Note: the PDK is modified. The flow below ran on ASAP7 with modified .lib files, in which the cells' delays, pin capacitances and power were randomly rescaled. The results are therefore not those of the original ASAP7. The other PDK files (.lef, .gds, wire RC) are unchanged.

[config.mk]
export PLATFORM = asap7
export DESIGN_NAME = deserializador
export DESIGN_NICKNAME = d
export VERILOG_FILES = /design/src/rtl/deserializador.sv
export SDC_FILE = /design/constraint.sdc
export NUM_CORES = 1
export LEC_CHECK = 0
export BUFFER_PORTS_ARGS = -buffer_cell BUFx2_ASAP7_75t_R
export CAP_MARGIN = 20
export CORE_MARGIN = 1
export CORE_UTILIZATION = 45
export CORNER = TC
export CTS_BUF_LIST = BUFx8_ASAP7_75t_R
export DETAILED_ROUTE_END_ITERATION = 7
export MAX_ROUTING_LAYER = M5
export PLACE_DENSITY = 0.68
export SYNTH_ARGS = -nofsm -noshare
export SYNTH_HDL_FRONTEND = slang
export SYNTH_SLANG_ARGS = --single-unit
export TC_NLDM_LIB_FILES = /design/modified/asap7sc7p5t_AO_RVT_TT_nldm_211120.lib /design/modified/asap7sc7p5t_INVBUF_RVT_TT_nldm_220122.lib /design/modified/asap7sc7p5t_OA_RVT_TT_nldm_211120.lib /design/modified/asap7sc7p5t_SIMPLE_RVT_TT_nldm_211120.lib /design/modified/asap7sc7p5t_SEQ_RVT_TT_nldm_220123.lib
[constraint.sdc]
# times in ps, capacitances in fF
create_clock -name clk_100KHz -period 378 [get_ports clk_100KHz]
set_input_delay 75.6 -clock clk_100KHz [delete_from_list [all_inputs] [get_ports clk_100KHz]]
set_output_delay 75.6 -clock clk_100KHz [all_outputs]
set_load 5 [all_outputs]
[src/rtl/deserializador.sv]
// ============================================================================
// Module   : deserializador
// Purpose  : Serial-to-parallel word assembler with ready/ack handshake.
//            Define DESERI_LSB_FIRST_EN for LSB-first assembly (default MSB-first).
// Revision : 1.0 - initial release
// ============================================================================
`timescale 1ns/1ps
`default_nettype none

module deserializador #(
   parameter int WORD_W = 8
) (
   input  logic              clk_100KHz,
   input  logic              reset,
   input  logic              data_in,
   input  logic              write_in,
   input  logic              ack_in,
   output logic              status_out,
   output logic [WORD_W-1:0] data_out,
   output logic              data_ready
);

   localparam int CNT_W = $clog2(WORD_W);
   localparam logic [CNT_W-1:0] C_LAST_BIT = CNT_W'(WORD_W - 1);

   typedef enum logic [0:0] {
      RECEIVE = 1'b0,
      READY   = 1'b1
   } state_t;

   state_t            state_q, state_d;
   logic [WORD_W-1:0] shift_q, shift_d;
   logic [CNT_W-1:0]  cnt_q,   cnt_d;
   logic [WORD_W-1:0] data_q,  data_d;
   logic              ready_q, ready_d;
   logic [WORD_W-1:0] shift_next;

   // Shift direction decides where the first received bit finally lands.
`ifdef DESERI_LSB_FIRST_EN
   assign shift_next = {data_in, shift_q[WORD_W-1:1]};
`else
   assign shift_next = {shift_q[WORD_W-2:0], data_in};
`endif

   always_comb begin
      state_d = state_q;
      shift_d = shift_q;
      cnt_d   = cnt_q;
      data_d  = data_q;
      ready_d = ready_q;
      case (state_q)
         RECEIVE: begin
            if (write_in) begin
               if (cnt_q == C_LAST_BIT) begin
                  data_d  = shift_next;
                  ready_d = 1'b1;
                  shift_d = '0;
                  cnt_d   = '0;
                  state_d = READY;
               end else begin
                  shift_d = shift_next;
                  cnt_d   = cnt_q + 1'b1;
               end
            end
         end
         READY: begin
            // Serial bits arriving while a word is pending are dropped.
            if (ack_in) begin
               ready_d = 1'b0;
               state_d = RECEIVE;
            end
         end
         default: state_d = RECEIVE;
      endcase
   end

   always_ff @(posedge clk_100KHz) begin
      if (reset) begin
         state_q <= RECEIVE;
         shift_q <= '0;
         cnt_q   <= '0;
         data_q  <= '0;
         ready_q <= 1'b0;
      end else begin
         state_q <= state_d;
         shift_q <= shift_d;
         cnt_q   <= cnt_d;
         data_q  <= data_d;
         ready_q <= ready_d;
      end
   end

   assign data_out   = data_q;
   assign data_ready = ready_q;
   assign status_out = ready_q;

endmodule

`default_nettype wire

[asap7_excerpts/config.mk]
# From asap7/config.mk (excerpt)
# The design's config.mk overrides what is set with ?=.
export DONT_USE_CELLS          = *x1p*_ASAP7* *xp*_ASAP7*
export DONT_USE_CELLS          += SDF* ICG*
export IO_PLACER_H             ?= M4
export IO_PLACER_V             ?= M5
export MIN_ROUTING_LAYER       ?= M2
export MIN_CLK_ROUTING_LAYER   ?= M4
export MAX_ROUTING_LAYER       ?= M7
[asap7_excerpts/tech.lef]
# From asap7/lef/asap7_tech_1x_201209.lef (excerpt)
LAYER M2
  TYPE ROUTING ;
  DIRECTION HORIZONTAL ;
  WIDTH 0.018 ;
  PITCH 0.045 0.036 ;
END M2
LAYER M3
  TYPE ROUTING ;
  DIRECTION VERTICAL ;
  PITCH 0.036 ;
  WIDTH 0.018 ;
END M3
LAYER M4
  TYPE ROUTING ;
  DIRECTION HORIZONTAL ;
  PITCH 0.048 ;
  WIDTH 0.024 ;
END M4
LAYER M5
  TYPE ROUTING ;
  DIRECTION VERTICAL ;
  PITCH 0.048 ;
  WIDTH 0.024 ;
END M5
LAYER M6
  TYPE ROUTING ;
  DIRECTION HORIZONTAL ;
  PITCH 0.064 ;
  WIDTH 0.032 ;
END M6
LAYER M7
  TYPE ROUTING ;
  DIRECTION VERTICAL ;
  PITCH 0.064 ;
  WIDTH 0.032 ;
  TYPE ROUTING ;
  DIRECTION VERTICAL ;
END M7
# From asap7/lef/asap7sc7p5t_28_R_1x_220121a.lef (excerpt)
SITE asap7sc7p5t
  CLASS CORE ;
  SIZE 0.054 BY 0.270 ;
END asap7sc7p5t
[asap7_excerpts/setRC.tcl]
# From asap7/setRC.tcl (excerpt)
# Resistance in kohm and capacitance in fF, per um of wire. Final timing uses extracted values instead.
set_layer_rc -layer M2 -resistance 4.62311E-02 -capacitance 1.84542E-01
set_layer_rc -layer M3 -resistance 3.63251E-02 -capacitance 1.53955E-01
set_layer_rc -layer M4 -resistance 2.03083E-02 -capacitance 1.89434E-01
set_layer_rc -layer M5 -resistance 1.93005E-02 -capacitance 1.71593E-01
set_layer_rc -layer M6 -resistance 1.18619E-02 -capacitance 1.76146E-01
set_layer_rc -layer M7 -resistance 1.25311E-02 -capacitance 1.47030E-01
set_wire_rc -signal -resistance 3.23151E-02 -capacitance 1.73323E-01
set_wire_rc -clock -resistance 5.13971E-02 -capacitance 1.44549E-01
[asap7_excerpts/modified/cells.lib]
/* Modified .lib (not the original ASAP7 values) */
/* Excerpt of the modified library that the flow read. Cells: for some kinds of gate, the type with
   the most instances after synthesis. It also covers part of the worst setup path after synthesis.
   Some of that path's arcs have their delay table, with only the index points near the path's slews
   and loads. Where several tables fit an arc's edges, the slowest sets its delay; tables that set
   no delay on this path are left out. Further tables are examples, with their first few index
   points only. All files have the units and conditions of the first. Other cells, attributes and
   tables are omitted. */
/* /design/modified/asap7sc7p5t_AO_RVT_TT_nldm_211120.lib (modified) */
library (asap7sc7p5t_AO_RVT_TT_nldm_211120) {
  delay_model : table_lookup;
  capacitive_load_unit (1,ff);
  leakage_power_unit : "1pW";
  time_unit : "1ps";
  voltage_unit : "1V";
  nom_voltage : 0.7;
  lu_table_template (delay_template_7x7_x1) {
    variable_1 : input_net_transition;
    variable_2 : total_output_net_capacitance;
  }
  power_lut_template (power_template_7x7_x1) {
    variable_1 : input_transition_time;
    variable_2 : total_output_net_capacitance;
  }
  cell (AO21x1_ASAP7_75t_R) {
    area : 0.08748;
    leakage_power () {
      value : 74.0131;
    }
    pin (Y) {
      direction : output;
      function : "(A1 * A2) + (B)";
      max_capacitance : 46.08;
      timing () {
        related_pin : "A2";
        timing_sense : positive_unate;
        timing_type : combinational;
        cell_fall (delay_template_7x7_x1) {
          index_1 ("10, 20");
          index_2 ("0.72, 1.44");
          values ( \
            "15.0375, 17.2723", \
            "17.2706, 19.4993" \
          );
        }
      }
      internal_power () {
        related_pin : "B";
        when : "(!A1 * !A2)";
        rise_power (power_template_7x7_x1) {
          index_1 ("5, 10, 20");
          index_2 ("0.72, 1.44, 2.88");
          values ( \
            "0.122297, 0.127202, 0.131218", \
            "0.117264, 0.121892, 0.126055", \
            "0.112332, 0.116232, 0.121486" \
          );
        }
      }
    }
    pin (A1) {
      direction : input;
      capacitance : 0.544905;
      rise_capacitance : 0.544905;
      fall_capacitance : 0.536529;
    }
    pin (A2) {
      direction : input;
      capacitance : 0.55862;
      rise_capacitance : 0.55862;
      fall_capacitance : 0.558218;
    }
    pin (B) {
      direction : input;
      capacitance : 0.559322;
      rise_capacitance : 0.55322;
      fall_capacitance : 0.559322;
    }
  }
}
/* /design/modified/asap7sc7p5t_INVBUF_RVT_TT_nldm_220122.lib (modified) */
library (asap7sc7p5t_INVBUF_RVT_TT_nldm_211120) {
  lu_table_template (delay_template_7x7_x1) {
    variable_1 : input_net_transition;
    variable_2 : total_output_net_capacitance;
  }
  cell (BUFx4f_ASAP7_75t_R) {
    area : 0.11664;
    pin (Y) {
      direction : output;
      function : "A";
      max_capacitance : 184.32;
      timing () {
        related_pin : "A";
        timing_sense : positive_unate;
        timing_type : combinational;
        cell_fall (delay_template_7x7_x1) {
          index_1 ("5, 10");
          index_2 ("2.88, 5.76");
          values ( \
            "15.9781, 18.7346", \
            "17.6251, 20.2922" \
          );
        }
      }
    }
    pin (A) {
      direction : input;
      capacitance : 0.873645;
      rise_capacitance : 0.873645;
      fall_capacitance : 0.873262;
    }
  }
  cell (BUFx6f_ASAP7_75t_R) {
    area : 0.1458;
    leakage_power () {
      value : 323.325;
    }
    pin (Y) {
      direction : output;
      function : "A";
      max_capacitance : 184.32;
      timing () {
        related_pin : "A";
        timing_sense : positive_unate;
        timing_type : combinational;
        cell_fall (delay_template_7x7_x1) {
          index_1 ("5, 10, 20");
          index_2 ("2.88, 5.76, 11.52");
          values ( \
            "14.4288, 16.4749, 19.8963", \
            "16.0941, 18.1419, 21.5703", \
            "19.347, 21.3658, 24.7945" \
          );
        }
      }
    }
    pin (A) {
      direction : input;
      capacitance : 1.0465;
      rise_capacitance : 1.04547;
      fall_capacitance : 1.0465;
    }
  }
  cell (INVx1_ASAP7_75t_R) {
    area : 0.04374;
    leakage_power () {
      value : 41.4386;
    }
    pin (Y) {
      direction : output;
      function : "!A";
      max_capacitance : 46.08;
      timing () {
        related_pin : "A";
        timing_sense : negative_unate;
        timing_type : combinational;
        cell_rise (delay_template_7x7_x1) {
          index_1 ("5, 10, 20");
          index_2 ("0.72, 1.44, 2.88");
          values ( \
            "4.07522, 5.80634, 9.18954", \
            "5.13262, 6.85338, 10.2146", \
            "6.83999, 9.00847, 12.4871" \
          );
        }
      }
    }
    pin (A) {
      direction : input;
      capacitance : 0.588932;
      rise_capacitance : 0.588932;
      fall_capacitance : 0.588665;
    }
  }
}
/* /design/modified/asap7sc7p5t_OA_RVT_TT_nldm_211120.lib (modified) */
library (asap7sc7p5t_OA_RVT_TT_nldm_211120) {
  lu_table_template (delay_template_7x7_x1) {
    variable_1 : input_net_transition;
    variable_2 : total_output_net_capacitance;
  }
  power_lut_template (power_template_7x7_x1) {
    variable_1 : input_transition_time;
    variable_2 : total_output_net_capacitance;
  }
  cell (OA211x2_ASAP7_75t_R) {
    area : 0.11664;
    leakage_power () {
      value : 185.382;
    }
    pin (Y) {
      direction : output;
      function : "(A1 * B * C) + (A2 * B * C)";
      max_capacitance : 92.16;
      timing () {
        related_pin : "B";
        timing_sense : positive_unate;
        timing_type : combinational;
        when : "(A1 * A2 * C)";
        cell_fall (delay_template_7x7_x1) {
          index_1 ("5, 10, 20");
          index_2 ("1.44, 2.88");
          values ( \
            "30.5283, 34.0162", \
            "32.0468, 35.5639", \
            "34.9181, 38.4183" \
          );
        }
      }
      internal_power () {
        related_pin : "C";
        when : "(!A1 * A2 * B)";
        rise_power (power_template_7x7_x1) {
          index_1 ("5, 10, 20");
          index_2 ("1.44, 2.88, 5.76");
          values ( \
            "0.330236, 0.341084, 0.354943", \
            "0.326777, 0.337869, 0.35268", \
            "0.324314, 0.334555, 0.348476" \
          );
        }
      }
    }
    pin (A1) {
      direction : input;
      capacitance : 0.380712;
      rise_capacitance : 0.376836;
      fall_capacitance : 0.380712;
    }
    pin (A2) {
      direction : input;
      capacitance : 0.403188;
      rise_capacitance : 0.402988;
      fall_capacitance : 0.403188;
    }
    pin (B) {
      direction : input;
      capacitance : 0.307173;
      rise_capacitance : 0.307173;
      fall_capacitance : 0.302288;
    }
    pin (C) {
      direction : input;
      capacitance : 0.315474;
      rise_capacitance : 0.315474;
      fall_capacitance : 0.308768;
    }
  }
}
/* /design/modified/asap7sc7p5t_SIMPLE_RVT_TT_nldm_211120.lib (modified) */
library (asap7sc7p5t_SIMPLE_RVT_TT_nldm_211120) {
  lu_table_template (delay_template_7x7_x1) {
    variable_1 : input_net_transition;
    variable_2 : total_output_net_capacitance;
  }
  cell (AND2x2_ASAP7_75t_R) {
    area : 0.08748;
    leakage_power () {
      value : 106.348;
    }
    pin (Y) {
      direction : output;
      function : "(A * B)";
      max_capacitance : 92.16;
    }
    pin (A) {
      direction : input;
      capacitance : 0.468826;
      rise_capacitance : 0.468826;
      fall_capacitance : 0.456;
    }
    pin (B) {
      direction : input;
      capacitance : 0.510532;
      rise_capacitance : 0.510244;
      fall_capacitance : 0.510532;
    }
  }
  cell (AND2x4_ASAP7_75t_R) {
    area : 0.1458;
    pin (Y) {
      direction : output;
      function : "(A * B)";
      max_capacitance : 184.32;
      timing () {
        related_pin : "B";
        timing_sense : positive_unate;
        timing_type : combinational;
        cell_fall (delay_template_7x7_x1) {
          index_1 ("10, 20, 40");
          index_2 ("2.88, 5.76");
          values ( \
            "15.3639, 17.7242", \
            "18.1607, 20.516", \
            "23.0312, 25.4353" \
          );
        }
      }
    }
    pin (A) {
      direction : input;
      capacitance : 0.992135;
      rise_capacitance : 0.992135;
      fall_capacitance : 0.970136;
    }
    pin (B) {
      direction : input;
      capacitance : 0.956824;
      rise_capacitance : 0.955886;
      fall_capacitance : 0.956824;
    }
  }
  cell (NAND2x1_ASAP7_75t_R) {
    area : 0.08748;
    leakage_power () {
      value : 64.7772;
    }
    pin (Y) {
      direction : output;
      function : "(!A) + (!B)";
      max_capacitance : 46.08;
      timing () {
        related_pin : "A";
        timing_sense : negative_unate;
        timing_type : combinational;
        cell_rise (delay_template_7x7_x1) {
          index_1 ("5, 10, 20");
          index_2 ("0.72, 1.44, 2.88");
          values ( \
            "9.44316, 12.1406, 17.4017", \
            "11.0042, 13.7901, 19.0337", \
            "14.3331, 17.0666, 22.3752" \
          );
        }
      }
    }
    pin (A) {
      direction : input;
      capacitance : 0.821852;
      rise_capacitance : 0.821852;
      fall_capacitance : 0.791796;
    }
    pin (B) {
      direction : input;
      capacitance : 0.821975;
      rise_capacitance : 0.82074;
      fall_capacitance : 0.821975;
    }
  }
  cell (NOR3x2_ASAP7_75t_R) {
    area : 0.2916;
    leakage_power () {
      value : 202.362;
    }
    pin (Y) {
      direction : output;
      function : "(!A * !B * !C)";
      max_capacitance : 92.16;
      timing () {
        related_pin : "A";
        timing_sense : negative_unate;
        timing_type : combinational;
        cell_rise (delay_template_7x7_x1) {
          index_1 ("5, 10, 20");
          index_2 ("1.44, 2.88, 5.76");
          values ( \
            "9.01802, 11.9148, 17.5063", \
            "10.3056, 13.187, 18.9189", \
            "12.7421, 16.0532, 21.6925" \
          );
        }
      }
    }
    pin (A) {
      direction : input;
      capacitance : 2.21017;
      rise_capacitance : 2.21017;
      fall_capacitance : 2.20366;
    }
    pin (B) {
      direction : input;
      capacitance : 2.16144;
      rise_capacitance : 2.07684;
      fall_capacitance : 2.16144;
    }
    pin (C) {
      direction : input;
      capacitance : 1.99389;
      rise_capacitance : 1.90003;
      fall_capacitance : 1.99389;
    }
  }
  cell (OR3x1_ASAP7_75t_R) {
    area : 0.08748;
    leakage_power () {
      value : 55.3204;
    }
    pin (Y) {
      direction : output;
      function : "(A) + (B) + (C)";
      max_capacitance : 46.08;
      timing () {
        related_pin : "A";
        timing_sense : positive_unate;
        timing_type : combinational;
        cell_rise (delay_template_7x7_x1) {
          index_1 ("5, 10");
          index_2 ("0.72, 1.44");
          values ( \
            "7.45063, 9.1644", \
            "8.38902, 10.0995" \
          );
        }
      }
    }
    pin (A) {
      direction : input;
      capacitance : 0.550103;
      rise_capacitance : 0.550103;
      fall_capacitance : 0.548153;
    }
    pin (B) {
      direction : input;
      capacitance : 0.514348;
      rise_capacitance : 0.503821;
      fall_capacitance : 0.514348;
    }
    pin (C) {
      direction : input;
      capacitance : 0.514614;
      rise_capacitance : 0.503105;
      fall_capacitance : 0.514614;
    }
  }
  cell (XNOR2x2_ASAP7_75t_R) {
    area : 0.16038;
    leakage_power () {
      value : 255.46;
    }
    pin (Y) {
      direction : output;
      function : "(A * B) + (!A * !B)";
      max_capacitance : 92.16;
      timing () {
        related_pin : "A";
        timing_sense : positive_unate;
        timing_type : combinational;
        when : "B";
        cell_rise (delay_template_7x7_x1) {
          index_1 ("5, 10, 20");
          index_2 ("1.44, 2.88");
          values ( \
            "13.8533, 16.1913", \
            "14.5838, 16.9214", \
            "16.006, 18.3359" \
          );
        }
      }
    }
    pin (A) {
      direction : input;
      capacitance : 0.894843;
      rise_capacitance : 0.890922;
      fall_capacitance : 0.894843;
    }
    pin (B) {
      direction : input;
      capacitance : 0.86512;
      rise_capacitance : 0.86512;
      fall_capacitance : 0.768908;
    }
  }
}
/* /design/modified/asap7sc7p5t_SEQ_RVT_TT_nldm_220123.lib (modified) */
library (asap7sc7p5t_SEQ_RVT_TT_nldm_220123) {
  lu_table_template (delay_template_7x7) {
    variable_1 : input_net_transition;
    variable_2 : total_output_net_capacitance;
  }
  power_lut_template (passive_power_template_7x1) {
    variable_1 : input_transition_time;
  }
  cell (DFFHQNx1_ASAP7_75t_R) {
    area : 0.2916;
    leakage_power () {
      value : 259.603;
    }
    pin (QN) {
      direction : output;
      function : "IQN";
      max_capacitance : 46.08;
      timing () {
        related_pin : "CLK";
        timing_sense : non_unate;
        timing_type : rising_edge;
        cell_rise (delay_template_7x7) {
          index_1 ("5, 10");
          index_2 ("0.72, 1.44");
          values ( \
            "45.0102, 49.6882", \
            "46.6668, 51.3501" \
          );
        }
      }
    }
    pin (CLK) {
      direction : input;
      capacitance : 0.394031;
      rise_capacitance : 0.393808;
      fall_capacitance : 0.394031;
      internal_power () {
        when : "(!D * !QN)";
        fall_power (passive_power_template_7x1) {
          index_1 ("5, 10, 20");
          values ( \
            "1.0616, 1.05525, 1.04434" \
          );
        }
      }
    }
    pin (D) {
      direction : input;
      capacitance : 0.463822;
      rise_capacitance : 0.463822;
      fall_capacitance : 0.461236;
    }
    ff (IQN,IQNN) {
      clocked_on : "CLK";
      next_state : "!D";
    }
  }
}
The following results are with the modified .lib, not the original.
After elaboration in Yosys (flattened, before gate mapping)

Index checks and enable logic that the tools add are counted.

Latch bits: 0
Memory bits (read-only): 0
Memories: 0
Output and inout bits: 10
Logic and storage cells: 24
Bits in registers: 20
Bits in writable memories: 0

Multipliers: 0
Reductions and logical operators: 3
Magnitude comparators: 0
Equality and inequality tests: 4
Shifts and indexed selects: 0
Div/mod/pow operators: 0
Add/sub/neg operators: 1
Bitwise gates (word level): 1
Mux-type cells: 10

Operators by type and width:

| cell                | number |
|---|---|
| $mux 7              | 1 |
| $mux 1              | 6 |
| $ne 2x2->1 const B  | 3 |
| $reduce_and 3->1    | 2 |
| $pmux 1 s2          | 2 |
| $add 3x1->3 const B | 1 |
| $eq 3x3->1 const B  | 1 |
| $mux 3              | 1 |
| $reduce_and 2->1    | 1 |
| $not 1->1           | 1 |

Logic depth before layout (Yosys ltp)

Depth after elaboration: 4
Mapped depth: 6
Depth with buffers taken out: 3

Worst setup path after synthesis

Ideal clock, no wire load.

Path type: input to register
Start point: in write_in
End point: reg data_q[1], in the netlist data_out[1]
Setup slack: 190.1 ps
Path buffers: 3
Required time: 373.5 ps
Arrival time: 183.4 ps
Stages: 6
Cell sequence: BUFx4f -> AND2x4 -> BUFx6f -> AO21x1 -> OA211x2 -> BUFx6f

Cells in the longest elaborated chain, start to end: 1

Ends and longest elaborated chain:

| element                           | RTL line | RTL |
|---|---|---|
| from (decl)                       | 16       | `input logic write_in,` |
| $reduce_and 3->1 (no source line) | n/a      |  |
| to (signal assigned)              | 88       | `data_q <= data_d;` |
| to (decl)                         | 34       | `logic [WORD_W-1:0] data_q, data_d;` |

Every way passes these cells.
A chain may end at the register's enable or synchronous reset.

Final worst setup path

Start point: reg data_q[6], in the netlist data_out[6]
End point: out data_out[6]

RTL lines:

| element   | RTL line | RTL |
|---|---|---|
| to (decl) | 19       | `output logic [WORD_W-1:0] data_out,` |

No word-level cell between the ends.

The excerpt's cells in the synthesized netlist

Instances and area:

| cell type       | number | area (µm²) |
|---|---|---|
| DFFHQNx1        | 20     | 5.832 |
| INVx1           | 17     | 0.744 |
| AO21x1          | 13     | 1.137 |
| OA211x2         | 7      | 0.816 |
| OR3x1           | 7      | 0.612 |
| BUFx6f          | 5      | 0.729 |
| AND2x2          | 3      | 0.262 |
| NAND2x1         | 2      | 0.175 |
| NOR3x2          | 1      | 0.292 |
| XNOR2x2         | 1      | 0.160 |
| AND2x4          | 1      | 0.146 |
| BUFx4f          | 1      | 0.117 |
| other types (9) | 25     | 2.610 |
| all cells       | 103    | 13.632 |

Slew, load and delay along the worst setup path after synthesis

Ideal clock, no wire load.

Path type: input to register
Input arrival: 75.6 ps

Arcs:

| cell type | pins    | edges        | input transition (ps) | fanout | load capacitance (fF) | arc delay (ps) |
|---|---|---|---|---|---|---|
| BUFx4f    | A to Y  | fall to fall | 0.0                   | 8      | 5.09                  | 16.5 |
| AND2x4    | B to Y  | fall to fall | 12.0                  | 3      | 2.43                  | 15.6 |
| BUFx6f    | A to Y  | fall to fall | 7.0                   | 10     | 5.71                  | 17.1 |
| AO21x1    | A2 to Y | fall to fall | 10.2                  | 1      | 0.30                  | 13.8 |
| OA211x2   | B to Y  | fall to fall | 5.5                   | 1      | 1.05                  | 29.7 |
| BUFx6f    | A to Y  | fall to fall | 12.4                  | 1      | 0.46                  | 15.2 |

Arrival time: 183.4 ps
Required time: 373.5 ps
Setup slack: 190.1 ps

The following results are with the modified .lib, not the original.
==> key figures <==
Routing
  • Vias: 780
  • DR pass1 iterations: 2
  • Residual DRC count: 0
  • Vias/cell: 5.34
  • Detail Route Antenna Nets: 0
  • Wire per inst: 1.26 um
  • Total wire length: 184 um
  • Drt initial violations: 32

Floorplan
  • Die ar.: 56.3 um^2
  • Starting Density: 46.3%
  • Cell row count: 20
  • Ports: 15
  • Chip width: 7.50 um
  • Core ar.: 29.5 um^2
  • Die Span Y: 7.50 um

Logic synthesis
  • Mapped cell area: 13.6 um^2
  • Synth Area per Inst: 0.132 um^2
  • Synthesis-stage register bit count: 20
  • Syn Nets: 108
  • Sequential area share after synthesis: 42.8%
  • Synth Warn #: 1
  • Synth unique cells: 21
  • Post-Synthesis Cells: 103

Outcome
  • Outcome: completed

Setup path
  • Endpoint class of the critical path: output port
  • Crit-path cells: INVx1, BUFx2
  • Worst reg-to-reg path cell count: 3
  • Crit-path leading delay family: flip-flops
  • Bufs and invs on worst path: 2
  • Worst Setup Path Type: reg2out
  • Required time worst endpoint: 302 ps
  • Type of origin of the critical path: register
  • WP data arrival: 122 ps
  • Critical Path Slowest Stage Cell: DFFHQNx1
  • Crit path max fanout: 2
  • CP peak stage delay: 52 ps
  • Critical path depth in cells: 2

Clock network
  • CTS tree: built
  • Clock Pin Slew Worst Setup and Hold Paths: 12 ps
  • CTS Sinks: 20
  • Post-CTS Setup Inserts: 0
  • Later-pin clock latency in the skew report: 39 ps
  • Hold Buf Count CTS: 0
  • Htree depth: 1
  • Resize count post-CTS: 0
  • Bufs on Longest Clock Path: 2
  • CTS Buf Count: 3
  • CTS root buf: BUFx8

Place
  • Dpl ws: 180 ps
  • GPL Wtd Cong: 0.484
  • Port bufs: 14
  • Hpwl dp: 138 um

Global routing
  • Gr ovfl total: 0
  • Largest net degree at the start of global routing: 17
  • Vias in the first global route: 780
  • First-pass GRT wire length: 324 um
  • Total global-route track usage: 5.75%

Worst hold path
  • Hold depth: 1
  • Tightest Hold Check Type: reg2reg

STA
  • Min cycle time layout: 198 ps
  • FMAX: 5050 MHz
  • RSZ-0062 raised after global routing: no
  • Final setup violation count: 0
  • Worst-Margin Slew: 71.3 ps
  • Setup tns final: 0 ps
  • Normalized max-slew margin: 77.7%
  • Fin. max-slew vios: 0
  • Final period util: 52.4%
  • Hold Violations, Final: 0
  • Final clock skew: 1.28 ps
  • Final setup margin: 180 ps

Power and ir drop
  • Static Leak: 12.2 nW
  • Net Sw Power: 0.0000217 W
  • Max rail drop VDD: 0.00608 V
  • Power Dens Cells: 13200 mW/mm^2
  • Logic pwr share: 4.5%
  • Clock power share: 33.5%
  • Int Power: 0.000174 W
  • Sw Share: 11.1%
  • Seq pwr share: 62.0%

Layout
  • Share of cells above drive strength 1: 32.1%
  • Fin nets: 113
  • Ant. Diodes: 0
  • P&R area growth vs syn: 8.88%

Job
  • MaxCap Viol Count: 0
==> final timing paths <==
check	start	to	slack, ps
max	data_out[6]	data_out[6]	180
min	shift_q[6]	shift_q[6]	51
max reg2reg	cnt_q[0]	data_out[2]	184
min reg2reg	shift_q[6]	shift_q[6]	51
==> per-layer routing <==
layer	GRT usage (%)	vias up	wire length, um
M1	-	337	-
M2	10.4	400	85
M6	-	0	0
M3	8.09	32	82
M7	-	-	0
M5	2.00	0	7
M4	1.23	11	8
==> kinds of logic (layout without fill, tap and decap cells) <==
group | Yosys count | count (layout) | share of synthesized area [%]
flip-flops | 20 | 20 | 42.8
XOR/XNOR | 1 | 1 | 1.18
AND/OR/NAND/NOR | 18 | 18 | 13.5
AO/OA/AOI/OAI | 33 | 33 | 26.1
buffers and inverters | 31 | 34 | 16.5
==> area by class of cell <==
type / count / area (um^2)
timing repair buffer: 14 / 1.02
tap: 40 / 1.17
inverter: 17 / 0.744
clock buffer: 3 / 0.525
sequential: 20 / 5.83
fill: 160 / 14.6
multi-input combinational: 52 / 5.55
==> registers in the layout, summed over array words and instances, names as in the netlist <==
signal / flops
cnt_q: 3
state_q: 1
data_out: 8
shift_q: 7
data_ready: 1
==> power groups by stage <==
stage                     Clock [W]  Combinational [W]  Sequential [W]
after CTS                 0.0000663         0.00000892        0.000121
final                     0.0000656         0.00000887        0.000121
after floorplan                   0         0.00000901        0.000124
after global routing      0.0000686         0.00000925        0.000121
after global placement            0         0.00000890        0.000124
after detailed placement          0         0.00000891        0.000124
==> cell usage after synthesis (all sizes together) <==
master	instances	area (um^2)
OA21	4	0.408
AND2	4	0.408
NAND2	2	0.175
AOI211	1	0.175
BUF	14	1.50
OA211	7	0.816
AOI21	6	0.700
NOR3	1	0.292
AOI221	1	0.204
OR3	7	0.612
INV	17	0.744
OAI21	1	0.117
XNOR2	1	0.160
AND3	3	0.262
DFFHQN	20	5.83
AO21	13	1.14
NOR2	1	0.0875
==> metrics by stage <==
step | cells | cell area, um^2 | util, % | total power, W | hold WS, ps
global route | 146 | 14.8 | 50.4 | 0.000199 | 53.8
detailed placement | 143 | 14.3 | 48.6 | 0.000133 | 51.5
global placement | 143 | 14.3 | 48.6 | 0.000133 | 51.8
floorplan | 103 | 13.6 | - | 0.000133 | 48.9
finish | 146 | 14.8 | 50.4 | 0.000196 | 51.4
CTS | 146 | 14.8 | 50.4 | 0.000197 | 51.7
==> layout by cell type, fill, tap and decap left out, drive strengths merged <==
master,n
BUF,17
INV,17
DFFHQN,20
OA21,4
AO21,13
OR3,7
NAND2,2
AOI221,1
AOI21,6
XNOR2,1
AND2,4
OA211,7
NOR2,1
AOI211,1
AND3,3
OAI21,1
NOR3,1
Power figures use the tool's default switching activity.
